`src/rtl/lsu_mmio.sv`:
```
// Load/store unit with DMEM and memory-mapped UART TX FIFO, one-cycle load latency.
// Optional misalignment trap enabled by defining LSU_MISALIGN_TRAP_EN.
module lsu_mmio #(
  parameter int          UART_FIFO_DEPTH = 4,
  parameter logic [19:0] UART_PAGE       = 20'd1
) (
  input  logic        clk,
  input  logic        rst_n,
  input  logic [6:0]  opcode_e,
  input  logic [2:0]  fun3_e,
  input  logic [31:0] addr,
  input  logic [31:0] wd,
  input  logic [31:0] dm_rdata,
  output logic [31:0] dm_addr,
  output logic [31:0] dm_wdata,
  output logic [3:0]  dm_mask,
  output logic        dm_we,
  output logic [7:0]  uart_tx_data,
  output logic        uart_tx_valid,
  input  logic        uart_tx_ready,
  output logic [31:0] load_data,
  output logic        load_valid,
  output logic        stall,
  output logic        misalign_err,
  output logic        map_err
);

  localparam int AW = $clog2(UART_FIFO_DEPTH);
  localparam int CW = AW + 1;

  typedef enum logic [1:0] {SZ_B, SZ_H, SZ_W} size_e;
  typedef enum logic [1:0] {LD_ZERO, LD_DMEM, LD_STATUS} ldsrc_e;

  size_e       size;
  logic        uns;
  logic        is_ld, is_st, acc;
  logic [1:0]  lo_al;
  logic [11:0] uoff;
  logic        in_dmem, in_uart, is_tx, is_stat, unmapped, bad_map;
  logic        mis_trap;

  assign is_ld = (opcode_e == 7'b0000011);
  assign is_st = (opcode_e == 7'b0100011);
  assign acc   = is_ld || is_st;

  // Illegal size encodings fall through to word access.
  always_comb begin
    size = SZ_W;
    uns  = 1'b0;
    case (fun3_e)
      3'b000: size = SZ_B;
      3'b001: size = SZ_H;
      3'b100: begin size = SZ_B; uns = 1'b1; end
      3'b101: begin size = SZ_H; uns = 1'b1; end
      default: ;
    endcase
  end

  always_comb begin
    case (size)
      SZ_B:    lo_al = addr[1:0];
      SZ_H:    lo_al = {addr[1], 1'b0};
      default: lo_al = 2'b00;
    endcase
  end

  assign uoff     = {addr[11:2], lo_al};
  assign in_dmem  = (addr[31:12] == 20'd0);
  assign in_uart  = (addr[31:12] == UART_PAGE);
  assign is_tx    = in_uart && (uoff == 12'h000);
  assign is_stat  = in_uart && (uoff == 12'h004);
  assign unmapped = !in_dmem && !is_tx && !is_stat;
  assign bad_map  = acc && (unmapped || (is_st && is_stat));

  // ---------------- store path ----------------
  always_comb begin
    dm_mask  = 4'b1111;
    dm_wdata = wd;
    case (size)
      SZ_B: begin
        dm_mask  = 4'b0001 << lo_al;
        dm_wdata = {4{wd[7:0]}};
      end
      SZ_H: begin
        dm_mask  = lo_al[1] ? 4'b1100 : 4'b0011;
        dm_wdata = {2{wd[15:0]}};
      end
      default: ;
    endcase
  end

  assign dm_addr = {addr[31:2], 2'b00};
  assign dm_we   = is_st && in_dmem && !mis_trap;

  // ---------------- UART TX FIFO ----------------
  logic [7:0]    fifo_q [UART_FIFO_DEPTH];
  logic [AW-1:0] wr_ptr_q, wr_ptr_d, rd_ptr_q, rd_ptr_d;
  logic [CW-1:0] cnt_q, cnt_d;
  logic          full, empty, push, pop;

  assign full  = (cnt_q == CW'(UART_FIFO_DEPTH));
  assign empty = (cnt_q == '0);
  // Stall looks at full only so a same-cycle pop cannot create a comb path from ready.
  assign stall = is_st && is_tx && full && !mis_trap;
  assign push  = is_st && is_tx && !full && !mis_trap;
  assign pop   = !empty && uart_tx_ready;

  assign uart_tx_valid = !empty;
  assign uart_tx_data  = fifo_q[rd_ptr_q];

  always_comb begin
    wr_ptr_d = push ? wr_ptr_q + AW'(1) : wr_ptr_q;
    rd_ptr_d = pop  ? rd_ptr_q + AW'(1) : rd_ptr_q;
    case ({push, pop})
      2'b10:   cnt_d = cnt_q + CW'(1);
      2'b01:   cnt_d = cnt_q - CW'(1);
      default: cnt_d = cnt_q;
    endcase
  end

  always_ff @(posedge clk or negedge rst_n) begin
    if (!rst_n) begin
      wr_ptr_q <= '0;
      rd_ptr_q <= '0;
      cnt_q    <= '0;
      for (int i = 0; i < UART_FIFO_DEPTH; i++) fifo_q[i] <= '0;
    end else begin
      wr_ptr_q <= wr_ptr_d;
      rd_ptr_q <= rd_ptr_d;
      cnt_q    <= cnt_d;
      if (push) fifo_q[wr_ptr_q] <= wd[7:0];
    end
  end

  // ---------------- load pipeline ----------------
  logic        ld_pend_q;
  logic [1:0]  ld_lane_q;
  size_e       ld_size_q;
  logic        ld_uns_q;
  ldsrc_e      ld_src_q, ld_src_d;
  logic        map_err_q;

  always_comb begin
    ld_src_d = LD_ZERO;
    if (mis_trap)     ld_src_d = LD_ZERO;
    else if (in_dmem) ld_src_d = LD_DMEM;
    else if (is_stat) ld_src_d = LD_STATUS;
  end

  always_ff @(posedge clk or negedge rst_n) begin
    if (!rst_n) begin
      ld_pend_q <= 1'b0;
      ld_lane_q <= 2'b00;
      ld_size_q <= SZ_W;
      ld_uns_q  <= 1'b0;
      ld_src_q  <= LD_ZERO;
      map_err_q <= 1'b0;
    end else begin
      ld_pend_q <= is_ld;
      ld_lane_q <= lo_al;
      ld_size_q <= size;
      ld_uns_q  <= uns;
      ld_src_q  <= ld_src_d;
      map_err_q <= bad_map;
    end
  end

  logic [7:0]  b_sel;
  logic [15:0] h_sel;
  logic [31:0] dm_fmt, status_word;

  always_comb begin
    case (ld_lane_q)
      2'd0:    b_sel = dm_rdata[7:0];
      2'd1:    b_sel = dm_rdata[15:8];
      2'd2:    b_sel = dm_rdata[23:16];
      default: b_sel = dm_rdata[31:24];
    endcase
    h_sel = ld_lane_q[1] ? dm_rdata[31:16] : dm_rdata[15:0];
    case (ld_size_q)
      SZ_B:    dm_fmt = {{24{!ld_uns_q && b_sel[7]}}, b_sel};
      SZ_H:    dm_fmt = {{16{!ld_uns_q && h_sel[15]}}, h_sel};
      default: dm_fmt = dm_rdata;
    endcase
  end

  assign status_word = {16'b0, 8'(cnt_q), 6'b0, full, empty};

  always_comb begin
    load_data = 32'b0;
    if (ld_pend_q) begin
      case (ld_src_q)
        LD_DMEM:   load_data = dm_fmt;
        LD_STATUS: load_data = status_word;
        default:   load_data = 32'b0;
      endcase
    end
  end

  assign load_valid = ld_pend_q;
  assign map_err    = map_err_q;

`ifdef LSU_MISALIGN_TRAP_EN
  logic misaligned, misalign_q;
  assign misaligned = ((size == SZ_H) && addr[0]) || ((size == SZ_W) && (addr[1:0] != 2'b00));
  assign mis_trap   = acc && misaligned;

  always_ff @(posedge clk or negedge rst_n) begin
    if (!rst_n)        misalign_q <= 1'b0;
    else if (mis_trap) misalign_q <= 1'b1;
  end

  assign misalign_err = misalign_q;
`else
  assign mis_trap     = 1'b0;
  assign misalign_err = 1'b0;
`endif

endmodule

```
`config.mk`:
```
export PLATFORM = asap7
export DESIGN_NAME = lsu_mmio
export DESIGN_NICKNAME = d
export VERILOG_FILES = /design/src/rtl/lsu_mmio.sv
export SDC_FILE = /design/constraint.sdc
export NUM_CORES = 1
export LEC_CHECK = 0
export BUFFER_PORTS_ARGS = -buffer_cell BUFx2_ASAP7_75t_R
export CELL_PAD_IN_SITES_DETAIL_PLACEMENT = 1
export CELL_PAD_IN_SITES_GLOBAL_PLACEMENT = 1
export CORE_MARGIN = 1
export CORE_UTILIZATION = 39
export CORNER = TC
export DETAILED_ROUTE_END_ITERATION = 10
export PLACE_DENSITY_LB_ADDON = 0.2
export SLEW_MARGIN = 20
export SYNTH_ARGS = -nofsm -noshare
export SYNTH_HDL_FRONTEND = slang
export SYNTH_SLANG_ARGS = --single-unit
export TNS_END_PERCENT = 100
```
`constraint.sdc`:
```
# times in ps, capacitances in fF
create_clock -name clk -period 810 [get_ports clk]
set_input_delay 40.5 -clock clk [delete_from_list [all_inputs] [get_ports clk]]
set_output_delay 40.5 -clock clk [all_outputs]
set_load 5 [all_outputs]
```
==> impl_metrics.csv, run 1 <==
group,metric,value,unit
placed_design,gp_congestion,0.578,
floorplan,initial_utilization,40.1,%
placed_design,dp_hpwl,1410,um
critical_path,path_common_cell,"OA211x2",
logic_synthesis,ys_types,31,
logic_synthesis,synth_flop_cell,"DFFASRHQNx1",
critical_path,r2r_start,"cnt_q[1]",
logic_synthesis,ys_async_sr_fraction,100,%
sta,hold-worst-slack,4.56,ps
sta,finalCritPeriodShare,65.0,%
critical_path,r2r_cells,5,
critical_path,reg2reg_to,"fifo_q[14]",
grt,grt_overflow,0,
final_layout,nFillCells,1207,
floorplan,ios,223,
critical_path,setup.worst_path.class,"flip-flop to output pin",
floorplan,die-width,14.4,um
sta,rsz0062_at_grt,"false",
sta,setup-violations-final,0,
floorplan,core.rowCount,45,
logic_synthesis,ys_warn_count,1,
min_path,hold_path_class,"input pin to flip-flop",
critical_path,r2r_slack,455,ps
route,initialDrtViolationCount,94,
sta,period_minus_slack,526,ps
route,firstDrtPassIters,3,
power_and_ir_drop,ir_worst_vdd,886,uV
route,via_per_inst,6.68,
critical_path,critical_path.top_delay_family,"compound AO/OA/AOI/OAI gates",
final_layout,drive_gt1_share,52.8,%
cts,cts.sinks,48,
logic_synthesis,synth_area,60.3,um^2
critical_path,path_buf_inv,2,
sta,finalClockSkew,3.89,ps
cts,cts_buffers,5,
final_layout,diodes,0,
final_layout,layout_commonest_cell,"BUFx2",
run_status,status,"finished clean",
critical_path,crit_path_max_incr_delay,111,ps
floorplan,core_area,150,um^2
cts,cts_buffer_depth,2,
critical_path,cp-start-kind,"flip-flop",
sta,hold_viol,0,
critical_path,required,770,ps
route,wl_per_cell,2.17,um
route,vias,5434,
floorplan,die_area,208,um^2
logic_synthesis,avgSynthCellArea,0.118,um^2
cts,insertion_delay,57,ps
final_layout,final-seq-area,18.2,um^2
final_layout,multi_input_area,34.2,um^2
job,maxCapViolCount,0,
critical_path,crit_path_max_fanout,22,
cts,cts-resized-gates,0,
logic_synthesis,synth_cells,511,
logic_synthesis,ys_seq_area_share,30.2,%
cts,cts_tree,"built",
sta,tightest_slew,194,ps
critical_path,end_kind,"output pin",
logic_synthesis,ys_ff_latch,48,
critical_path,crit_slowest_cell,"DFFASRHQNx1",
route,drc_errors,0,
final_layout,area_delta_synth_final,27.3,%
critical_path,crit_chain,"INVx1, OA211x2, OA211x2, OA21x2, AO21x1, AND2x2, BUFx2",
cts,root_buffer,"BUFx4",
final_layout,fin_nets,832,
final_layout,fin_util,51.1,%
min_path,whs_path_depth,2,
grt,grt_pass1_vias,5403,
placed_design,port_buffers,219,
route,wl,1770,um
critical_path,cp.arrival,486,ps
sta,max-slew-margin-rel,39.4,%
sta,drv_slew,0,
cts,htreeDepth,2,
floorplan,chipHeight,14.4,um
power_and_ir_drop,leakagePower,65.3,nW
power_and_ir_drop,powerDensity,3140,mW/mm^2
grt,grt_pass1_wl,2720,um
final_layout,final_cell_mix,"BUFx2, AO21x1, AND2x2",
grt,grt_start_max_net_pins,49,
grt,grt_util_all_layers,9.99,%
route,ant_nets,0,
cts,clk_pin_slew_worst_paths,26,ps
sta,finalSetupTns,0,ps
min_path,hp-start,"addr[0]",
sta,fmax,1900,MHz
min_path,min_to,"ld_lane_q[0]",
-- power breakdown --
part | switching [W] | internal [W] | leakage (nW) | total, W
clock | 0.0000220 | 0.0000172 | 1.01 | 0.0000392
combinational | 0.0000701 | 0.0000597 | 55.0 | 0.000130
sequential | 0.00000968 | 0.0000619 | 9.24 | 0.0000716
total | 0.000102 | 0.000139 | 65.3 | 0.000241
-- cell type report --
cell class / count / share of cell area (%)
flip-flops and latches: 48 / 23.7
multi-input cells: 353 / 44.5
inverters: 38 / 2.17
well taps: 90 / 3.42
clock inverters: 1 / 0.114
tie cells: 51 / 2.91
clock buffers: 7 / 0.988
repair buffers: 226 / 22.1
-- how the worst max path moves through the flow --
stage	startpoint	to	slack (ps)	depth (start not counted)
floorplan	ld_lane_q[1]	load_data[21]	481	7
global placement	ld_lane_q[1]	load_data[25]	365	7
detailed placement	ld_lane_q[1]	load_data[25]	354	7
CTS	ld_lane_q[1]	load_data[25]	288	7
global route	ld_lane_q[1]	load_data[25]	267	7
finish	ld_lane_q[1]	load_data[25]	284	7
-- what timing repair did --
item | CTS | global route
endpoints found under the hold margin | 2 | 24
setup buffers | 0 | 0
hold buffers | 2 | 2
-- metal layers --
metal  wire (um)  track usage [%]
M2           654             20.7
M3           793             19.3
M4           248             6.19
M5            75             2.81
M6             0                0
M7             0                0
-- logic make-up (layout without fill, tap and decap cells) --
kind of cell,after synthesis,after routing,share of synthesized area [%]
AO/OA/AOI/OAI,167,167,27.9
XOR/XNOR,6,6,1.60
buffers and inverters,108,272,13.0
flip-flops,48,48,30.2
other,2,51,0.145
AND/OR/NAND/NOR,180,180,27.2
-- cells in the mapped netlist (2+ instances only) --
library cell  number  area, um^2
OA21x2            45        4.59
BUFx6f             4       0.583
AO22x1             6       0.787
BUFx12f            4        1.05
OR5x1              8       0.933
BUFx2             62        4.52
AO32x1             5       0.583
AND4x1             2       0.204
AND3x1            11       0.962
NAND2x1           46        4.02
INVx1             38        1.66
OA22x2             6       0.875
OR4x2              2       0.233
OR2x2              6       0.525
AND2x2            66        5.77
OA211x2           15        1.75
AO221x1            5       0.729
NOR2x1            13        1.14
OR3x1             14        1.22
OR4x1              8       0.816
DFFASRHQNx1       48        18.2
AO21x1            83        7.26
XNOR2x2            6       0.962
-- through the flow --
step,setup WS [ps],power [W],area [um^2],cells
after floorplan,481,0.000169,62.4,560
after global placement,365,0.000202,74.9,800
after detailed placement,354,0.000203,74.9,800
after CTS,288,0.000241,75.9,810
after global routing,267,0.000249,76.7,814
final,284,0.000241,76.7,814
-- state kept, by name, summed over array words and instances (netlist names) --
signal,cells
wr_ptr_q,2
ld_lane_q,2
load_valid,1
cnt_q,3
fifo_q,32
rd_ptr_q,2
ld_size_q,2
ld_src_q,2
map_err,1
ld_uns_q,1
-- worst register-to-register path, stage by stage (launching register included) --
cell         delay, ps
DFFASRHQNx1         80
AND2x2              38
AO221x1             46
OR5x1              108
NAND2x1             41
OA21x2              26
(Power assumes the default switching activity.)
==> run 2, diff against run 1 <==
--- a/config.mk
+++ b/config.mk
@@ -9,7 +9,7 @@
 export CELL_PAD_IN_SITES_DETAIL_PLACEMENT = 1
 export CELL_PAD_IN_SITES_GLOBAL_PLACEMENT = 1
 export CORE_MARGIN = 1
-export CORE_UTILIZATION = 39
+export CORE_UTILIZATION = 32
 export CORNER = TC
 export DETAILED_ROUTE_END_ITERATION = 10
 export PLACE_DENSITY_LB_ADDON = 0.2
==> constraint.sdc (replaced) <==
# times in ps, capacitances in fF
create_clock -name clk -period 480 [get_ports clk]
set_input_delay 24 -clock clk [delete_from_list [all_inputs] [get_ports clk]]
set_output_delay 24 -clock clk [all_outputs]
set_load 5 [all_outputs]
==> run 2 against run 1 <==
The run now ends with negative hold slack unresolved; non-clock buffer count rose by 14; core utilization down 9.0 points; wire length grew 5.7%; first-iteration DRC count fell by 14%; power is 71% higher; critical endpoint unchanged.
==> impl_metrics.csv, run 2 (synthesized netlist as in run 1, its figures left out) <==
group,metric,value,unit
floorplan,initial_utilization,32.7,%
cts,cts_tree,"built",
route,drc_errors,0,
floorplan,chipHeight,15.7,um
cts,cts_buffer_depth,2,
final_layout,final_cell_mix,"BUFx2, AO21x1, AND2x2",
cts,clk_pin_slew_worst_paths,29,ps
critical_path,end_kind,"output pin",
floorplan,die_area,247,um^2
placed_design,post-place-ws,76.0,ps
run_status,status,"complete, but fails checks",
sta,fmax,2220,MHz
sta,rsz0062_at_grt,"false",
route,via_per_inst,6.49,
floorplan,die-width,15.7,um
sta,finalCritPeriodShare,94.0,%
final_layout,top_regs,"fifo_q: 32 flops, cnt_q: 3 flops",
power_and_ir_drop,powerDensity,5310,mW/mm^2
final_layout,drive_gt1_share,53.8,%
route,firstDrtPassIters,4,
sta,hold-worst-slack,-1.45,ps
grt,grt_util_all_layers,8.93,%
final_layout,top_register,"fifo_q",
min_path,hold_path_class,"input pin to asynchronous set/reset pin",
sta,finalClockSkew,3.82,ps
grt,grt_pass1_wl,2860,um
final_layout,largest_reg_flops,32,
sta,setup-violations-final,0,
cts,cts.sinks,48,
power_and_ir_drop,power,0.000412,W
sta,drv_slew,0,
placed_design,gp_congestion,0.588,
run_status,failed_checks,"negative hold slack",
cts,insertion_delay,58,ps
sta,finalSetupTns,0,ps
floorplan,ios,223,
grt,grt_overflow,0,
route,wl_per_cell,2.23,um
route,ant_nets,0,
sta,period_minus_slack,451,ps
sta,tightest_slew,224,ps
placed_design,dp.cells,813,
route,wl,1870,um
placed_design,port_buffers,219,
floorplan,core_area,184,um^2
power_and_ir_drop,ir_worst_vdd,1360,uV
power_and_ir_drop,leakagePower,65.6,nW
final_layout,layout_commonest_cell,"BUFx2",
final_layout,area_delta_synth_final,28.8,%
cts,htreeDepth,2,
critical_path,setup.worst_path.class,"flip-flop to output pin",
final_layout,instances_no_fill,838,
final_layout,fin_nets,846,
job,maxCapViolCount,0,
critical_path,cp.arrival,427,ps
critical_path,required,456,ps
sta,worst_slack,28.7,ps
placed_design,dp_hpwl,1490,um
grt,grt_pass1_vias,5509,
sta,max-slew-margin-rel,30.1,%
sta,hold_viol,7,
route,vias,5441,
critical_path,crit_path_max_fanout,17,
grt,grt_start_max_net_pins,49,
final_layout,diodes,0,
route,initialDrtViolationCount,81,
floorplan,core.rowCount,50,
cts,cts_buffers,5,
critical_path,cp-start-kind,"flip-flop",
cts,root_buffer,"BUFx4",
==> run 2: cell types whose count changed in the layout (fill, tap and decap cells not counted) <==
cell	before	now
BUFx3	1	4
BUFx10	0	1
INVx2	0	1
INVx3	0	1
BUFx2	224	236
BUFx16f	2	0
BUFx8	1	0
INVx1	38	37
==> run 2: path summary, 6_finish.rpt <==
path                                  to  slack [ps]  cells past startpoint          from
min in group clk            ld_size_q[0]           4                      2     fun3_e[0]
min                           fifo_q[27]          -1                      1         rst_n
min reg2reg                    fifo_q[6]          70                      2     fifo_q[6]
max                        load_data[25]          29                      7  ld_lane_q[1]
max in group asynchronous   ld_size_q[1]         382                      1         rst_n
max reg2reg                    fifo_q[1]         127                      5      cnt_q[1]
==> run 2: layout make-up <==
type | instances | area [um^2]
Fill cell | 1347 | 107
Multi-Input combinational cell | 353 | 34.2
Sequential cell | 48 | 18.2
Timing Repair Buffer | 240 | 17.6
Tap cell | 100 | 2.92
Tie cell | 51 | 2.23
Inverter | 38 | 1.68
Clock buffer | 6 | 0.714
Clock inverter | 2 | 0.160
==> run 2: repair_timing <==
item                                   4_1_cts  5_1_grt
hold buffers                                17        0
setup endpoints to repair                    0       20
setup buffers                                0        0
endpoints found under the hold margin       36        0
resized for setup                            0        1
==> run 2: metal layers <==
| metal | track usage, % | routed length [um] |
|---|---|---|
| M6 | 0 | 0 |
| M5 | 2.67 | 103 |
| M2 | 18.8 | 697 |
| M3 | 17.8 | 847 |
| M4 | 4.37 | 222 |
| M7 | 0 | 0 |
==> run 2: worst max-delay path, stage by stage, from the launching register on <==
cell and delay (ps):
DFFASRHQNx1 112, INVx2 46, OA211x2 45, OA211x2 35, OA21x2 44, AO21x1 31, AND2x2 19, BUFx2 28
==> run 2: per-stage QoR <==
stage | util, % | hold WS [ps] | cell area (um^2)
2_1_floorplan | - | -2.67 | 62.4
3_3_place_gp | 40.9 | 47.3 | 75.5
3_5_place_dp | 40.9 | 47.7 | 75.5
4_1_cts | 42.1 | 1.62 | 77.6
5_1_grt | 42.1 | 1.82 | 77.6
6_report | 42.1 | -1.45 | 77.6
==> run 2: power breakdown <==
group	internal, W	switching, W	leakage, nW	total (W)
clock	0.0000296	0.0000398	1.08	0.0000694
sequential	0.000105	0.0000113	9.24	0.000116
combinational	0.000101	0.000126	55.2	0.000227
total	0.000235	0.000177	65.6	0.000412
==> run 3, diff against run 2 <==
--- a/config.mk
+++ b/config.mk
@@ -5,11 +5,13 @@
 export SDC_FILE = /design/constraint.sdc
 export NUM_CORES = 1
 export LEC_CHECK = 0
+export ABC_AREA = 1
+export ABC_CLOCK_PERIOD_IN_PS = 480
 export BUFFER_PORTS_ARGS = -buffer_cell BUFx2_ASAP7_75t_R
 export CELL_PAD_IN_SITES_DETAIL_PLACEMENT = 1
 export CELL_PAD_IN_SITES_GLOBAL_PLACEMENT = 1
 export CORE_MARGIN = 1
-export CORE_UTILIZATION = 32
+export CORE_UTILIZATION = 33
 export CORNER = TC
 export DETAILED_ROUTE_END_ITERATION = 10
 export PLACE_DENSITY_LB_ADDON = 0.2
==> run 3 against run 2 <==
The run now ends clean; combinational power grew 8.8%; wire length grew 3.3%; worst hold slack gained 3.3 ps; worst setup slack lost 3.5 ps; first-iteration DRC count shrank 2.5%; sequential cell count is the same; core utilization grew 0.57 points; maximum frequency shrank 0.77%; via count grew 4.5%; clock power grew 0.6%; largest cell class unchanged.
==> impl_metrics.csv, run 3 <==
group,metric,value,unit
route,m3_length,852,um
final_layout,fin_util,42.7,%
sta,setup-violations-final,0,
sta,finalCritPeriodShare,94.7,%
cts,cts_setup_buffers,0,
logic_synthesis,synth_largest_area_cell,"DFFASRHQNx1",
route,wl,1930,um
sta,fmax,2200,MHz
sta,hold-worst-slack,1.81,ps
final_layout,diodes,0,
logic_synthesis,synth_flop_cell,"DFFASRHQNx1",
logic_synthesis,synth_cells,564,
cts,cts_tree,"built",
floorplan,core.rowCount,51,
final_layout,fin_nets,894,
floorplan,die_area,258,um^2
logic_synthesis,avgSynthCellArea,0.116,um^2
cts,cts_buffers,5,
critical_path,cp.arrival,431,ps
final_layout,largest_reg_flops,32,
run_status,status,"finished clean",
logic_synthesis,ys_types,37,
route,wl_m2,729,um
route,wl_m4,230,um
logic_synthesis,yosys-top-cells-area,"DFFASRHQNx1, NAND2x1, AO21x1, OAI21x1, BUFx2",
power_and_ir_drop,p_clk_share,17.2,%
route,firstDrtPassIters,4,
critical_path,end_kind,"output pin",
sta,finalSetupTns,0,ps
min_path,hold_path_class,"input pin to flip-flop",
final_layout,layout_commonest_cell,"BUFx2",
final_layout,area_delta_synth_final,25.9,%
power_and_ir_drop,power,0.000405,W
cts,clk_pin_slew_worst_paths,29,ps
power_and_ir_drop,power.switching,0.000199,W
route,wl_per_cell,2.18,um
logic_synthesis,ys_warn_count,1,
cts,root_buffer,"BUFx4",
power_and_ir_drop,switching_share,49.1,%
floorplan,core_area,193,um^2
floorplan,initial_utilization,33.9,%
critical_path,required,456,ps
logic_synthesis,netlist.area_leader.share,27.9,%
power_and_ir_drop,ir_worst_vdd,1450,uV
placed_design,gp_congestion,0.582,
critical_path,cp-start-kind,"flip-flop",
floorplan,chipHeight,16.1,um
final_layout,top_regs,"fifo_q: 32 flops, cnt_q: 3 flops",
cts,cts.sinks,48,
route,initialDrtViolationCount,79,
logic_synthesis,ys_ff_latch,48,
logic_synthesis,ys_top_cells_by_count,"INVx1, NAND2x1, AO21x1",
sta,finalClockSkew,4.19,ps
grt,grt_start_max_net_pins,49,
cts,htreeDepth,2,
sta,max-slew-margin-rel,29.0,%
power_and_ir_drop,powerDensity,4930,mW/mm^2
final_layout,drive_gt1_share,40.2,%
route,drc_errors,0,
cts,insertion_delay,59,ps
critical_path,setup.worst_path.class,"flip-flop to output pin",
power_and_ir_drop,power_frac_comb,61.0,%
sta,drv_slew,0,
sta,period_minus_slack,455,ps
final_layout,final_cell_mix,"BUFx2, INVx1, NAND2x1",
floorplan,ios,223,
grt,grt_util_all_layers,9.03,%
final_layout,top_register,"fifo_q",
placed_design,dp_hpwl,1620,um
sta,rsz0062_at_grt,"false",
logic_synthesis,synth_area,65.3,um^2
route,via_per_inst,6.40,
sta,tightest_slew,227,ps
power_and_ir_drop,pwr-share-seq,21.8,%
route,vias,5685,
grt,grt_overflow,0,
logic_synthesis,synth_most_common_cell,"INVx1",
grt,grt_pass1_wl,3020,um
power_and_ir_drop,leakagePower,62.9,nW
floorplan,die-width,16.1,um
logic_synthesis,ys_seq_area_share,27.9,%
job,maxCapViolCount,0,
power_and_ir_drop,p_int,0.000206,W
grt,grt_pass1_vias,5798,
critical_path,crit_path_max_fanout,16,
cts,cts-resized-gates,0,
cts,cts_buffer_depth,2,
placed_design,port_buffers,219,
cts,ctsHoldBuffers,10,
route,ant_nets,0,
logic_synthesis,ys_async_sr_fraction,100,%
sta,hold_viol,0,
run 3: cell types whose count changed in the layout (fill, tap and decap cells not counted), sizes merged, moves of 6 or more:
cell and delta:
BUF -6, NOR2 +25, OR4 -9, NAND2 +36, OR5 -9, AND2 -38
OA211 -10, INV +47, AO21 -23, OAI21 +41, AOI21 +23, OA21 -34
run 3: power by group through the flow:
stage | Clock [W] | Sequential (W) | Combinational, W
2_1_floorplan | 0 | 0.0000861 | 0.000190
3_3_place_gp | 0 | 0.0000903 | 0.000245
5_1_grt | 0.0000745 | 0.0000888 | 0.000259
3_5_place_dp | 0 | 0.0000905 | 0.000246
6_report | 0.0000698 | 0.0000881 | 0.000247
4_1_cts | 0.0000711 | 0.0000880 | 0.000248
run 3: layer usage:
layer  vias up  track usage (%)  part of all wire [%]
M5           0             3.03                   6.3
M4         120             4.49                    12
M7           -                0                     0
M1        2173                -                     -
M2        3001             19.8                    38
M3         391             17.0                    44
M6           0                0                     0
run 3: path summary, 6_finish.rpt:
path | from | to | slack (ps) | cells past startpoint
worst max-delay path | ld_lane_q[1] | load_data[23] | 25 | 8
worst min-delay path | wd[3] | fifo_q[27] | 2 | 3
worst max register to register | cnt_q[2] | fifo_q[8] | 138 | 5
worst min register to register | wr_ptr_q[1] | wr_ptr_q[1] | 66 | 1
max in group asynchronous | rst_n | ld_size_q[1] | 363 | 2
min in group asynchronous | rst_n | fifo_q[11] | 11 | 2
run 3: area by class of cell:
cell class              count  area, um^2
clock inverters             2       0.160
multi-input cells         360        37.0
flip-flops and latches     48        18.2
clock buffers               6       0.714
fillers                  1422         110
inverters                  85        3.79
repair buffers            234        17.1
tie cells                  51        2.23
well taps                 102        2.97
run 3: cell families (layout without fill, tap and decap cells):
group           Yosys count  count (layout)  share of synthesized area, %
simple gates            185             185                          27.1
compound gates          170             170                          28.3
buf+inv                 154             327                          15.3
flops                    48              48                          27.9
xor+xnor                  5               5                          1.23
other cells               2              51                         0.134
run 3: worst max-delay path, stage by stage, from the launching register on:
cell and delay (ps):
DFFASRHQNx1 70, INVx1 55, NAND2x1 26, NAND3x1 24, AND3x1 38, INVx1 12
AO21x1 77, AOI21x1 28, BUFx2 34
run 3: stage by stage:
| step | area (um^2) | setup WS, ps | instances |
|---|---|---|---|
| floorplan | 67.4 | 165 | 613 |
| global placement | 80.5 | 90.9 | 869 |
| detailed placement | 80.5 | 81.0 | 869 |
| CTS | 82.1 | 26.3 | 887 |
| global route | 82.1 | 6.61 | 888 |
| finish | 82.1 | 25.3 | 888 |
